--- src/rtl/data_wb_if.sv ---
// MEM/WB pipeline signals, register-file write port and decode-stage bypass outputs.
// The master drives the MEM stage and the decode read ports; the slave is the write-back stage.
interface data_wb_if;
    logic        mem_valid;
    logic [63:0] mem_alu;
    logic [63:0] mem_rdata;
    logic [63:0] mem_pc;
    logic [4:0]  mem_Rd;
    logic        mem_RegWrite;
    logic        mem_MemtoReg;
    logic        mem_BLsignal;
    logic        stall;
    logic        flush;
    logic [4:0]  id_Rn;
    logic [4:0]  id_Ab;
    logic [63:0] id_Da;
    logic [63:0] id_Db;
    logic [63:0] Dw;
    logic [4:0]  Aw;
    logic        RegWrite;
    logic [63:0] fwd_Da;
    logic [63:0] fwd_Db;
    logic [1:0]  fwd_a_sel;
    logic [1:0]  fwd_b_sel;
    logic [63:0] retired;

    modport master (
        output mem_valid, mem_alu, mem_rdata, mem_pc, mem_Rd,
               mem_RegWrite, mem_MemtoReg, mem_BLsignal, stall, flush,
               id_Rn, id_Ab, id_Da, id_Db,
        input  Dw, Aw, RegWrite, fwd_Da, fwd_Db, fwd_a_sel, fwd_b_sel, retired
    );

    modport slave (
        input  mem_valid, mem_alu, mem_rdata, mem_pc, mem_Rd,
               mem_RegWrite, mem_MemtoReg, mem_BLsignal, stall, flush,
               id_Rn, id_Ab, id_Da, id_Db,
        output Dw, Aw, RegWrite, fwd_Da, fwd_Db, fwd_a_sel, fwd_b_sel, retired
    );
endinterface

--- src/rtl/data_wb.sv ---
// LEGv8 write-back stage: MEM/WB latch, register-file write port, decode-stage bypass
// and a retired-instruction counter.
module data_wb #(
    parameter logic [4:0] XZR_IDX  = 5'd31,
    parameter logic [4:0] LINK_IDX = 5'd30
) (
    input logic     clk,
    input logic     reset,
    data_wb_if.slave bus
);

    logic        wb_valid;
    logic [63:0] wb_alu;
    logic [63:0] wb_rdata;
    logic [63:0] wb_pc;
    logic [4:0]  wb_rd;
    logic        wb_regwrite;
    logic        wb_memtoreg;
    logic        wb_bl;
    logic        wb_wrote;
    logic [63:0] retired_q;

    logic [4:0]  wb_addr;
    logic [63:0] wb_data;
    logic        wb_cap;
    logic [4:0]  mem_addr;
    logic [63:0] mem_data;
    logic        mem_we;

    always_ff @(posedge clk) begin
        if (reset) begin
            wb_valid    <= 1'b0;
            wb_alu      <= '0;
            wb_rdata    <= '0;
            wb_pc       <= '0;
            wb_rd       <= '0;
            wb_regwrite <= 1'b0;
            wb_memtoreg <= 1'b0;
            wb_bl       <= 1'b0;
            wb_wrote    <= 1'b0;
            retired_q   <= '0;
        end else begin
            if (wb_valid && !wb_wrote)
                retired_q <= retired_q + 64'd1;
            if (bus.flush) begin
                wb_valid    <= 1'b0;
                wb_alu      <= '0;
                wb_rdata    <= '0;
                wb_pc       <= '0;
                wb_rd       <= '0;
                wb_regwrite <= 1'b0;
                wb_memtoreg <= 1'b0;
                wb_bl       <= 1'b0;
                wb_wrote    <= 1'b0;
            end else if (bus.stall) begin
                // held entry has already had its write cycle
                wb_wrote <= 1'b1;
            end else begin
                wb_valid    <= bus.mem_valid;
                wb_alu      <= bus.mem_alu;
                wb_rdata    <= bus.mem_rdata;
                wb_pc       <= bus.mem_pc;
                wb_rd       <= bus.mem_Rd;
                wb_regwrite <= bus.mem_RegWrite;
                wb_memtoreg <= bus.mem_MemtoReg;
                wb_bl       <= bus.mem_BLsignal;
                wb_wrote    <= 1'b0;
            end
        end
    end

    always_comb begin
        wb_addr  = wb_bl ? LINK_IDX : wb_rd;
        wb_data  = wb_bl ? (wb_pc + 64'd4) : (wb_memtoreg ? wb_rdata : wb_alu);
        wb_cap   = wb_valid && (wb_regwrite || wb_bl);
        mem_addr = bus.mem_BLsignal ? LINK_IDX : bus.mem_Rd;
        mem_data = bus.mem_BLsignal ? (bus.mem_pc + 64'd4)
                                    : (bus.mem_MemtoReg ? bus.mem_rdata : bus.mem_alu);
        mem_we   = bus.mem_valid && (bus.mem_RegWrite || bus.mem_BLsignal);
    end

    // Returns {sel, data}; the MEM stage is younger than the WB latch so it wins.
    function automatic logic [65:0] bypass(input logic [4:0] addr, input logic [63:0] raw);
        logic [65:0] r;
        r = {2'd0, raw};
        if (addr == XZR_IDX)
            r = {2'd0, raw};
        else if (mem_we && (mem_addr == addr))
            r = {2'd1, mem_data};
        else if (wb_cap && (wb_addr == addr))
            r = {2'd2, wb_data};
        return r;
    endfunction

    always_comb begin
        bus.Dw       = wb_data;
        bus.Aw       = wb_addr;
        bus.RegWrite = wb_cap && !wb_wrote && (wb_addr != XZR_IDX);
        bus.retired  = retired_q;
        {bus.fwd_a_sel, bus.fwd_Da} = bypass(bus.id_Rn, bus.id_Da);
        {bus.fwd_b_sel, bus.fwd_Db} = bypass(bus.id_Ab, bus.id_Db);
    end

endmodule

--- src/flat_wrapper.sv ---
// flat-port wrapper written by rule: the top's interface ports become plain ports
module data_wb_flat 
#(
    parameter logic [4:0] XZR_IDX  = 5'd31,
    parameter logic [4:0] LINK_IDX = 5'd30
)
  (clk, reset, bus_mem_valid, bus_mem_alu, bus_mem_rdata, bus_mem_pc, bus_mem_Rd, bus_mem_RegWrite, bus_mem_MemtoReg, bus_mem_BLsignal, bus_stall, bus_flush, bus_id_Rn, bus_id_Ab, bus_id_Da, bus_id_Db, bus_Dw, bus_Aw, bus_RegWrite, bus_fwd_Da, bus_fwd_Db, bus_fwd_a_sel, bus_fwd_b_sel, bus_retired);
  data_wb_if bus_i ();
  input logic clk;
  input logic reset;
  input wire logic [$bits(bus_i.mem_valid)-1:0] bus_mem_valid;
  input wire logic [$bits(bus_i.mem_alu)-1:0] bus_mem_alu;
  input wire logic [$bits(bus_i.mem_rdata)-1:0] bus_mem_rdata;
  input wire logic [$bits(bus_i.mem_pc)-1:0] bus_mem_pc;
  input wire logic [$bits(bus_i.mem_Rd)-1:0] bus_mem_Rd;
  input wire logic [$bits(bus_i.mem_RegWrite)-1:0] bus_mem_RegWrite;
  input wire logic [$bits(bus_i.mem_MemtoReg)-1:0] bus_mem_MemtoReg;
  input wire logic [$bits(bus_i.mem_BLsignal)-1:0] bus_mem_BLsignal;
  input wire logic [$bits(bus_i.stall)-1:0] bus_stall;
  input wire logic [$bits(bus_i.flush)-1:0] bus_flush;
  input wire logic [$bits(bus_i.id_Rn)-1:0] bus_id_Rn;
  input wire logic [$bits(bus_i.id_Ab)-1:0] bus_id_Ab;
  input wire logic [$bits(bus_i.id_Da)-1:0] bus_id_Da;
  input wire logic [$bits(bus_i.id_Db)-1:0] bus_id_Db;
  output wire logic [$bits(bus_i.Dw)-1:0] bus_Dw;
  output wire logic [$bits(bus_i.Aw)-1:0] bus_Aw;
  output wire logic [$bits(bus_i.RegWrite)-1:0] bus_RegWrite;
  output wire logic [$bits(bus_i.fwd_Da)-1:0] bus_fwd_Da;
  output wire logic [$bits(bus_i.fwd_Db)-1:0] bus_fwd_Db;
  output wire logic [$bits(bus_i.fwd_a_sel)-1:0] bus_fwd_a_sel;
  output wire logic [$bits(bus_i.fwd_b_sel)-1:0] bus_fwd_b_sel;
  output wire logic [$bits(bus_i.retired)-1:0] bus_retired;
  assign bus_i.mem_valid = bus_mem_valid;
  assign bus_i.mem_alu = bus_mem_alu;
  assign bus_i.mem_rdata = bus_mem_rdata;
  assign bus_i.mem_pc = bus_mem_pc;
  assign bus_i.mem_Rd = bus_mem_Rd;
  assign bus_i.mem_RegWrite = bus_mem_RegWrite;
  assign bus_i.mem_MemtoReg = bus_mem_MemtoReg;
  assign bus_i.mem_BLsignal = bus_mem_BLsignal;
  assign bus_i.stall = bus_stall;
  assign bus_i.flush = bus_flush;
  assign bus_i.id_Rn = bus_id_Rn;
  assign bus_i.id_Ab = bus_id_Ab;
  assign bus_i.id_Da = bus_id_Da;
  assign bus_i.id_Db = bus_id_Db;
  assign bus_Dw = bus_i.Dw;
  assign bus_Aw = bus_i.Aw;
  assign bus_RegWrite = bus_i.RegWrite;
  assign bus_fwd_Da = bus_i.fwd_Da;
  assign bus_fwd_Db = bus_i.fwd_Db;
  assign bus_fwd_a_sel = bus_i.fwd_a_sel;
  assign bus_fwd_b_sel = bus_i.fwd_b_sel;
  assign bus_retired = bus_i.retired;
  data_wb #(.XZR_IDX(XZR_IDX), .LINK_IDX(LINK_IDX)) u_core (.clk(clk), .reset(reset), .bus(bus_i));
endmodule
--- config.mk ---
export PLATFORM = asap7
export DESIGN_NAME = data_wb_flat
export DESIGN_NICKNAME = d
export VERILOG_FILES = /design/src/rtl/data_wb_if.sv /design/src/rtl/data_wb.sv /design/src/flat_wrapper.sv
export SDC_FILE = /design/constraint.sdc
export NUM_CORES = 1
export LEC_CHECK = 0
export ABC_AREA = 1
export BUFFER_PORTS_ARGS = -buffer_cell BUFx2_ASAP7_75t_R
export CAP_MARGIN = 20
export CORE_MARGIN = 1
export CORE_UTILIZATION = 46
export CORNER = TC
export CTS_CLUSTER_SIZE = 30
export DETAILED_ROUTE_END_ITERATION = 6
export HOLD_SLACK_MARGIN = 10.0
export PLACE_DENSITY = 0.71
export SYNTH_ARGS = -nofsm -noshare
export SYNTH_HDL_FRONTEND = slang
export SYNTH_SLANG_ARGS = --single-unit
--- constraint.sdc ---
# times in ps, capacitances in fF
create_clock -name clk -period 505 [get_ports clk]
set_input_delay 101 -clock clk [delete_from_list [all_inputs] [get_ports clk]]
set_output_delay 101 -clock clk [all_outputs]
set_load 2 [all_outputs]
==> metrics, run 1 <==
status finished with violations; failing checks setup timing; M2 wire length between 4000 and 5000 um; vias in the first global route around 28,000; FF/Latch Area around 78 sq um; ys flop type DFFHQNx1; final cycle utilization of the critical path 1.096; Combinational Power Share 0.291; row count slightly above 100; Pwr Density about 3800 nW/um^2; Vias/cell approximately 8.0; r2r setup slk approximately 130 ps; Mapped Cells approximately 3,000; DRC 0; # IOs approximately 600; Final Skew around 5.7 ps; Worst path top cell family by delay buffers and inverters; Sw Pwr 0.0005184 W; startpoint type of the worst setup path flip-flop; layout cell share with drive strength beyond 1 0.4158; asr flop ratio synth 0; measured slew at the worst slew-check pin 173.8 ps; Fill cells approximately 4,000; initial DRC count around 580; Die W just under 30 um; Fin Hold WS just over 40 ps; Detailed Route WL between 10,000 and 15,000 um; via count 32,080; Slew Limit Fails 0; total congestion overflow 0; sw frac 0.3177; Worst Path Max Fanout 8; # H-tree levels 1; PortBufs approximately 610; Worst path max stage delay roughly 67 ps; Pint around 0.0011 W; Max Freq approximately 1800 MHz; Clk pwr share 0.299; Tmin final 553.3 ps; Area growth syn-to-layout 23.48%; Max-cap violations 0; total chip power 0.001632 W; total leakage power ~400 nW; Required @ worst endpoint approximately 400 ps; syn_nets around 3,400; CTS tree done; final worst slack -48.27 ps; first-pass GRT wire length approximately 17,000 um; yosys warns 1; distinct cell type count after synthesis 41; post-route ant nets 0; unrepaired setup endpoints after global routing yes; CTS Sinks approximately 270; crit path cell chain BUFx6f > NAND2x2 > XOR2x2 > AND4x1 > NAND2x2 > AO21x2 > BUFx6f > BUFx12f > NAND2x2 > NAND3x1 > BUFx3; die footprint about 870 sq um; Rel. slew slack 0.4568; Critical path buffers and inverters 4; Worst-path clk slew ~18 ps; CTS buffer count 17; DP Wirelength about 10,000 um; routing usage on M3 0.3037; core area 749.5 sq um; TNS Setup -4314 ps; DR WL M3 about 5400 um; Clock Latency Late Sink between 80 and 90 ps; first drt pass iteration count 6; GR Util All Layers 0.1640; number of synthesized register bits 266; post-DR wirelength/cell between 3 and 4 um; Worst Path Arrival around 450 ps; # hold bufs at CTS 0; largest net degree at the start of global routing slightly below 100; syn_area_per_cell around 0.11 sq um; worst-case clock buffer depth 3; Die Ht approximately 30 um; CTS root buffer BUFx8; sequential share of power 0.410; Fin. Hold Viols 0; busiest grt layer M2; Cell Area, Synth between 300 and 400 sq um; Setup CP Type reg -> out; Antenna Diode Count 0; nets slightly above 4,000; slowest cell on the critical path DFFHQNx2; multi-input logic area ~250 sq um; global routing usage on M4 0.07131; worst ir drop on vdd roughly 4.0 mV; GPL Wtd Cong 0.6413; routed wl M4 a little over 2000 um; hold crit path type in -> reg; Most common cell on crit path NAND2x2; GR Util M2 0.3800; final setup fails around 150; Starting Density 0.4655; CP endpoint kind primary output; register area share after synthesis 0.2223
==> per-stage QoR <==
| step | util | worst slack [ps] | instances | instance area, sq um |
|---|---|---|---|---|
| 2_1_floorplan | - | 68.30 | 3046 | 348.9 |
| 3_3_place_gp | 0.5295 | -4.795 | 3839 | 396.9 |
| 3_5_place_dp | 0.5295 | -5.237 | 3839 | 396.9 |
| 4_1_cts | 0.5651 | -42.30 | 3956 | 423.5 |
| 5_1_grt | 0.5748 | -56.26 | 3986 | 430.9 |
| 6_report | 0.5748 | -48.27 | 3986 | 430.9 |
==> cell usage after synthesis (5+ instances only) <==
cell type,n,area share
AND3x1,60,0.015
XOR2x2,33,0.015
XNOR2x2,19,0.0087
INVx1,206,0.026
NOR2x2,14,0.0058
OA211x2,211,0.071
BUFx12f,11,0.0083
DFFHQNx1,266,0.22
OA21x2,147,0.043
AOI22x1,45,0.019
OR2x2,28,0.0070
NOR2x1,329,0.082
AOI21x1,137,0.046
BUFx3,12,0.0030
AO32x1,14,0.0047
NAND3x1,88,0.040
NAND2x2,26,0.011
OAI22x1,6,0.0025
NAND2x1,749,0.19
INVx2,7,0.0012
NOR3x1,27,0.012
BUFx2,145,0.030
AO22x1,5,0.0019
AND4x1,15,0.0044
BUFx4f,5,0.0017
OR3x1,29,0.0073
AND2x2,69,0.017
OAI21x1,183,0.061
OR4x1,10,0.0029
AO21x1,130,0.033
==> sequential cells by signal, indices dropped and copies added (netlist names) <==
register and flops:
u_core.wb_bl 1, u_core.wb_regwrite 1, u_core.wb_valid 1, u_core.wb_alu 64, u_core.wb_rd 5, u_core.wb_memtoreg 1, u_core.wb_wrote 1, u_core.wb_pc 64
u_core.wb_rdata 64, u_core.bus.retired 64
==> final timing paths <==
path | from | endpoint | cells past startpoint
worst max-delay path | u_core.wb_bl$_SDFFE_PP0N_ | bus_fwd_Da[2] | 11
worst min-delay path | bus_mem_alu[9] | u_core.wb_alu[9]$_SDFFE_PP0N_ | 2
worst max register to register | u_core.bus.retired[6]$_SDFFE_PP0P_ | u_core.bus.retired[45]$_SDFFE_PP0P_ | 9
worst min register to register | u_core.bus.retired[58]$_SDFFE_PP0P_ | u_core.bus.retired[58]$_SDFFE_PP0P_ | 1
==> cells by family after synthesis <==
kind of cell,after synthesis,share of synthesized area
xor gates and xnor gates,55,0.02540
buffers and inverters,390,0.07183
and+or+nand+nor,1449,0.3960
AOI/OAI and AO/OA,886,0.2845
DFF,266,0.2223
==> metal layers <==
metal  vias to the layer above  share of wire
M7                           -              0
M6                           2         0.0010
M5                           6          0.057
M4                         474           0.17
M3                        2777           0.43
M2                       17270           0.34
M1                       11550              -
==> layout make-up <==
cell class | count | area share
clock buffer | 24 | 0.01374
clock inverter | 5 | 0.001117
inverter | 213 | 0.02271
multi-input combinational | 2391 | 0.5879
sequential | 266 | 0.1805
tap | 253 | 0.01712
timing repair buffer | 834 | 0.1769
==> power groups by stage <==
stage | combinational [W] | clock, W | sequential [W]
after global placement | 0.000433 | 0 | 0.000690
after floorplan | 0.000290 | 0 | 0.000687
after detailed placement | 0.000434 | 0 | 0.000691
after global routing | 0.000491 | 0.000502 | 0.000670
after CTS | 0.000461 | 0.000484 | 0.000670
final | 0.000475 | 0.000487 | 0.000670
==> layout by cell type (no fill, tap or decap), drive strengths merged, types with 19 or more instances in the layout <==
cell    count
BUF       858
NAND2     775
NOR2      343
DFFHQN    266
INV       218
OA211     211
OAI21     183
OA21      147
AOI21     137
AO21      133
NAND3      88
AND2       70
AND3       60
AOI22      45
XOR2       36
OR3        29
OR2        28
NOR3       28
XNOR2      19
==> what timing repair did <==
action	4_1_cts	5_1_grt
resized for setup	302	139
endpoints found under the setup margin	179	173
pin swaps	125	122
cloned	12	2
setup buffers	76	34
(Power assumes the default switching activity.)
==> run 2, diff against run 1 <==
Settings changed: GPL_TIMING_DRIVEN from default to 0.
==> metrics, run 2 (synthesis gave the netlist of run 1 again) <==
first-pass GRT wire length 19,530 um (was 17,250 um); CTS Sinks 266 (unchanged); Worst path max stage delay 63 ps (was 67 ps); measured slew at the worst slew-check pin 92.31 ps (was 173.8 ps); status finished with violations (unchanged); # H-tree levels 1 (unchanged); Max Freq 1833 MHz (was 1807 MHz); hold crit path type in -> reg (unchanged); worst-case clock buffer depth 3 (unchanged); startpoint type of the worst setup path flip-flop (unchanged); final worst slack -40.57 ps (was -48.27 ps); via count 33,700 (was 32,080); Final Util 0.5870 (was 0.5748); # IOs 609 (unchanged); first drt pass iteration count 6 (unchanged); most frequent cells in the layout NAND2x1 (668), BUFx2 (556), NOR2x1 (312) (was NAND2x1 (673), BUFx2 (454), NOR2x1 (319)); DR WL M3 6327 um (was 5433 um); Die W 29.54 um (unchanged); Pwr Density 3951 nW/um^2 (was 3788 nW/um^2); Area growth syn-to-layout 26.09% (was 23.48%); CTS buffer count 17 (unchanged); Most common cell on crit path NOR2x2 (was NAND2x2); total leakage power 411.5 nW (was 397.5 nW); slowest cell on the critical path DFFHQNx1 (was DFFHQNx2); Worst-path clk slew 19 ps (was 18 ps); Worst Path Max Fanout 7 (was 8); sequential share of power 0.385 (was 0.410); post-DR wirelength/cell 3.601 um (was 3.133 um); Antenna Diode Count 0 (unchanged); core area 749.5 sq um (unchanged); finished layout cell area 440.0 sq um (was 430.9 sq um); Clock Latency Late Sink 94 ps (was 90 ps); Required @ worst endpoint 404 ps (about the same); initial DRC count 522 (was 575); FF-to-FF End u_core.bus.retired[45]$_SDFFE_PP0P_ (unchanged); Setup CP Type reg -> out (unchanged); Crit path depth 11 (unchanged); final setup fails 158 (was 154); Detailed Route WL 14,660 um (was 12,490 um); PortBufs 606 (was 608); layout cell share with drive strength beyond 1 0.4298 (was 0.4158); CTS tree done (unchanged); Starting Density 0.4655 (unchanged); Combinational Power Share 0.290 (was 0.291); Hold Crit Endpoint u_core.wb_rdata[21]$_SDFFE_PP0N_ (was u_core.wb_alu[9]$_SDFFE_PP0N_); row count 101 (unchanged); hold path depth 2 (unchanged); commonest non-fill, non-tap cell in the layout NAND2x1 (unchanged); DRC 0 (unchanged); failing checks setup timing (unchanged); Pint 0.001182 W (was 0.001113 W); Rel. slew slack 0.7115 (was 0.4568); Sw Pwr 0.0005563 W (was 0.0005184 W); Fill cells 4,221 (was 4,109); CP endpoint kind primary output (unchanged); M2 wire length 4528 um (was 4256 um); TNS Setup -3878 ps (was -4314 ps); largest net degree at the start of global routing 24 (was 97); final cycle utilization of the critical path 1.080 (was 1.096); die footprint 872.7 sq um (unchanged); total congestion overflow 0 (unchanged); GR Util All Layers 0.1928 (was 0.1640); Max-cap violations 0 (unchanged); worst r2r src u_core.wb_valid$_SDFFE_PP0N_ (was u_core.bus.retired[6]$_SDFFE_PP0P_); DP Wirelength 11,870 um (was 10,050 um); CTS root buffer BUFx8 (unchanged); Tmin final 545.6 ps (was 553.3 ps); Worst path top cell family by delay simple AND/OR/NAND/NOR gates (was buffers and inverters); Clk pwr share 0.325 (was 0.299); r2r setup slk 108 ps (was 131 ps); Slew Limit Fails 0 (unchanged); Fin. Hold Viols 0 (unchanged); GPL Wtd Cong 0.6680 (was 0.6413); dpl cell area 400.5 sq um (was 396.9 sq um); FF-to-FF path depth 9 (unchanged); Vias/cell 8.279 (was 8.049); Hold Startpoint bus_mem_rdata[21] (was bus_mem_alu[9]); Worst Path Arrival 445 ps (was 452 ps); Critical path buffers and inverters 2 (was 4); worst ir drop on vdd 4.264 mV (was 3.965 mV); unrepaired setup endpoints after global routing yes (unchanged); nets 4,150 (was 4,066); routed wl M4 2943 um (was 2078 um); post-route ant nets 0 (unchanged); vias in the first global route 28,550 (was 27,500); sw frac 0.3200 (was 0.3177); # hold bufs at CTS 0 (unchanged); Final Skew 7.310 ps (was 5.693 ps); Die Ht 29.54 um (unchanged); crit path cell chain NOR2x2 > NAND2x2 > NOR2x2 > NAND2x2 > BUFx3 > NOR2x2 > OA21x2 > AO21x2 > NAND2x1 > NAND3x1 > BUFx3 (was BUFx6f > NAND2x2 > XOR2x2 > AND4x1 > NAND2x2 > AO21x2 > BUFx6f > BUFx12f > NAND2x2 > NAND3x1 > BUFx3)
-- run 2: cell count changes in the layout (fill, tap and decap cells not counted), sizes merged --
cell / change
INV: -2
AO21: -1
BUF: +87
CKINVDC: +1
-- run 2: worst max-delay path by stage --
stage / from / end / slack, ps
after floorplan: bus_mem_pc[2] / bus_fwd_Db[42] / 68
after global placement: bus_mem_pc[2] / bus_fwd_Db[42] / -43
after detailed placement: bus_mem_pc[2] / bus_fwd_Db[42] / -44
after CTS: u_core.wb_bl$_SDFFE_PP0N_ / bus_fwd_Da[1] / -39
after global routing: u_core.wb_pc[2]$_SDFFE_PP0N_ / bus_fwd_Da[42] / -49
final: u_core.wb_pc[2]$_SDFFE_PP0N_ / bus_fwd_Da[34] / -41
-- run 2: worst register-to-register path, stage delays in order (launching register included) --
cell	delay (ps)
DFFHQNx1	66
NOR2x1	42
INVx2	47
NOR3x2	37
NAND3x1	42
NOR2x1	45
NAND2x1	29
NOR2x1	27
AO21x1	33
AOI21x1	14
-- run 2: cell type report --
| type | count | area (sq um) | area share |
|---|---|---|---|
| repair buffers | 747 | 65.83 | 0.1496 |
| multi-input cells | 2390 | 253.5 | 0.5761 |
| well taps | 253 | 7.377 | 0.01677 |
| plain buffers | 172 | 18.01 | 0.04092 |
| clock buffers | 26 | 7.203 | 0.01637 |
| clock inverters | 4 | 0.7582 | 0.001723 |
| inverters | 213 | 9.667 | 0.02197 |
| flip-flops and latches | 266 | 77.68 | 0.1766 |
-- run 2: repair_timing --
action,4_1_cts,5_1_grt
resized for setup,340,163
setup buffers,83,46
gates cloned,15,3
pin swaps,116,144
endpoints found under the setup margin,176,173
-- run 2: power by group through the flow --
stage                     registers (W)  clock network (W)  logic, W
after global placement         0.000690                  0  0.000453
after floorplan                0.000687                  0  0.000290
after global routing           0.000669           0.000574  0.000516
after CTS                      0.000670           0.000556  0.000481
final                          0.000670           0.000565  0.000504
after detailed placement       0.000691                  0  0.000454
-- run 2: routing by layer --
metal / up-vias / global-route usage
M6: 2 / 0
M4: 596 / 0.1161
M7: - / 0
M1: 11720 / -
M5: 12 / 0.06151
M3: 3528 / 0.3579
M2: 17850 / 0.4158
-- run 2: per-stage QoR --
stage               hold WS, ps  cells  setup slack, ps  total power [W]
finish                    37.87   4071           -40.57         0.001738
global route              35.73   4071           -49.08         0.001759
CTS                       36.05   4028           -39.10         0.001706
detailed placement        60.56   3905           -43.98         0.001145
global placement          59.45   3905           -43.04         0.001143
floorplan                 57.83   3046            68.30        0.0009769
==> run 3, diff against run 2 <==
Settings changed: ABC_CLOCK_PERIOD_IN_PS from default to 505, BUFFER_PORTS_ARGS -buffer_cell BUFx2_ASAP7_75t_R to default, DONT_BUFFER_PORTS from default to 1, PLACE_DENSITY 0.71 to 0.63, SETUP_SLACK_MARGIN from default to 40.0.
==> metrics, run 3 (synthesis gave the netlist of run 1 again) <==
Slew Limit Fails 0 (unchanged); # H-tree levels 1 (unchanged); GPL Wtd Cong 0.6752 (was 0.6680); PortBufs 0 (was 606); Antenna Diode Count 0 (unchanged); GR Util All Layers 0.1941 (was 0.1928); unrepaired setup endpoints after global routing yes (unchanged); crit path cell chain BUFx6f > NAND2x2 > XNOR2x2 > AND4x1 > NAND2x2 > AO21x2 > BUFx12f > BUFx12f > NAND2x1 > NAND3x1 (was NOR2x2 > NAND2x2 > NOR2x2 > NAND2x2 > BUFx3 > NOR2x2 > OA21x2 > AO21x2 > NAND2x1 > NAND3x1 > BUFx3); total congestion overflow 0 (unchanged); Crit path depth 10 (was 11); Die W 29.54 um (unchanged); nets 3,576 (was 4,150); Fin Hold WS 22.39 ps (was 37.87 ps); r2r setup slk 103 ps (was 108 ps); failing checks setup timing (unchanged); startpoint type of the worst setup path flip-flop (unchanged); Worst Path Arrival 442 ps (was 445 ps); dpl cell area 356.3 sq um (was 400.5 sq um); commonest non-fill, non-tap cell in the layout NAND2x1 (unchanged); Max Freq 1842 MHz (was 1833 MHz); first-pass GRT wire length 19,420 um (was 19,530 um); # hold bufs at CTS 0 (unchanged); crit path to bus_fwd_Da[63] (was bus_fwd_Da[34]); dpl ws 3.896 ps (was -43.98 ps); first drt pass iteration count 4 (was 6); Die Ht 29.54 um (unchanged); post-DR wirelength/cell 4.252 um (was 3.601 um); largest net degree at the start of global routing 26 (was 24); CTS Sinks 266 (unchanged); worst r2r src u_core.wb_valid$_SDFFE_PP0N_ (unchanged); worst ir drop on vdd 5.077 mV (was 4.264 mV); total leakage power 364.2 nW (was 411.5 nW); post-route ant nets 0 (unchanged); Critical path buffers and inverters 3 (was 2); layout cell share with drive strength beyond 1 0.3414 (was 0.4298); DP Wirelength 12,040 um (was 11,870 um); Final Skew 5.203 ps (was 7.310 ps); row count 101 (unchanged); CTS root buffer BUFx8 (unchanged); slowest cell on the critical path DFFHQNx1 (unchanged); Required @ worst endpoint 404 ps (about the same); Area growth syn-to-layout 14.17% (was 26.09%); Pwr Density 4029 nW/um^2 (was 3951 nW/um^2); measured slew at the worst slew-check pin 104.0 ps (was 92.31 ps); Setup CP Type reg -> out (unchanged); hold crit path type in -> reg (unchanged); Max-cap violations 0 (unchanged); finished layout cell area 398.4 sq um (was 440.0 sq um); Starting Density 0.4655 (unchanged); Rel. slew slack 0.6751 (was 0.7115); via count 31,420 (was 33,700); # IOs 609 (unchanged); Setup crit start u_core.wb_bl$_SDFFE_PP0N_ (was u_core.wb_pc[2]$_SDFFE_PP0N_); Fin. Hold Viols 0 (unchanged); CTS buffer count 17 (unchanged); Clock Latency Late Sink 92 ps (was 94 ps); Worst path max stage delay 54 ps (was 63 ps); Detailed Route WL 14,870 um (was 14,660 um); Worst Path Max Fanout 8 (was 7); final cycle utilization of the critical path 1.075 (was 1.080); DRC 0 (unchanged); Tmin final 542.9 ps (was 545.6 ps); CP endpoint kind primary output (unchanged); Fill cells 3,994 (was 4,221); final worst slack -37.90 ps (was -40.57 ps); status finished with violations (unchanged); final setup fails 134 (was 158); vias in the first global route 26,540 (was 28,550); TNS Setup -2862 ps (was -3878 ps); routing usage on M3 0.3420 (was 0.3579); FF-to-FF End u_core.bus.retired[45]$_SDFFE_PP0P_ (unchanged); Worst-path clk slew 19 ps (about the same); busiest grt layer M2 (unchanged); FF-to-FF path depth 9 (unchanged); most frequent cells in the layout NAND2x1 (645), NOR2x1 (308), DFFHQNx1 (255) (was NAND2x1 (668), BUFx2 (556), NOR2x1 (312)); core area 749.5 sq um (unchanged); die footprint 872.7 sq um (unchanged); GR Util M2 0.3967 (was 0.4158); Worst path top cell family by delay simple AND/OR/NAND/NOR gates (unchanged); global routing usage on M4 0.1306 (was 0.1161); CTS tree done (unchanged); worst-case clock buffer depth 3 (unchanged); Vias/cell 8.987 (was 8.279); initial DRC count 697 (was 522)
==> run 3: cell types whose count changed in the layout (fill, tap and decap cells not counted), sizes merged <==
cell / change
BUF: -578
CKINVDC: +2
INV: +1
==> run 3: worst reg2reg max path, stage delays in order, from the launching register on <==
cell	delay (ps)
DFFHQNx1	66
NOR2x1	45
INVx2	50
NOR3x2	39
NAND3x1	42
NOR2x1	45
NAND2x1	30
NOR2x1	28
AO21x1	31
AOI21x1	13
==> run 3: how the worst min path moves through the flow <==
stage / start / to / slack, ps / cells after the start
after global routing: bus_mem_alu[43] / u_core.wb_alu[43]$_SDFFE_PP0N_ / 20 / 1
after CTS: bus_mem_rdata[5] / u_core.wb_rdata[5]$_SDFFE_PP0N_ / 21 / 1
after detailed placement: u_core.bus.retired[58]$_SDFFE_PP0P_ / u_core.bus.retired[58]$_SDFFE_PP0P_ / 61 / 1
after floorplan: u_core.bus.retired[58]$_SDFFE_PP0P_ / u_core.bus.retired[58]$_SDFFE_PP0P_ / 58 / 1
final: bus_mem_alu[10] / u_core.wb_alu[10]$_SDFFE_PP0N_ / 22 / 1
after global placement: u_core.bus.retired[58]$_SDFFE_PP0P_ / u_core.bus.retired[58]$_SDFFE_PP0P_ / 60 / 1
==> run 3: stage by stage <==
stage / cells / util / power (W)
floorplan: 3046 / - / 0.0009769
global route: 3496 / 0.5315 / 0.001625
detailed placement: 3299 / 0.4754 / 0.001043
global placement: 3299 / 0.4754 / 0.001041
finish: 3496 / 0.5315 / 0.001605
CTS: 3455 / 0.5162 / 0.001580
==> run 3: power breakdown <==
group | switching, W | internal, W | leakage (nW)
logic | 0.000233 | 0.000157 | 293
registers | 0.0000219 | 0.000647 | 59.7
clock network | 0.000256 | 0.000290 | 11.4
total | 0.000511 | 0.00109 | 364
==> run 3: final cells by class <==
type,count,area [sq um],area share
clock inverters,7,1.371,0.003440
clock buffers,22,6.605,0.01658
repair buffers,168,20.48,0.05142
plain buffers,177,18.81,0.04721
inverters,213,9.812,0.02463
multi-input cells,2390,256.2,0.6431
flip-flops and latches,266,77.73,0.1951
well taps,253,7.377,0.01852
==> run 3: what timing repair did <==
action / in CTS / in global routing
gates cloned: 13 / 6
resized for setup: 200 / 149
setup buffers: 114 / 35
pin swaps: 173 / 141
endpoints found under the setup margin: 183 / 187
==> run 3: metal layers <==
metal,up-vias,part of all wire,routed length (um)
M5,32,0.091,1349
M3,3482,0.41,6062
M1,10560,-,-
M2,16630,0.30,4394
M6,12,0.0013,19
M7,-,0.000067,1
M4,698,0.20,3039
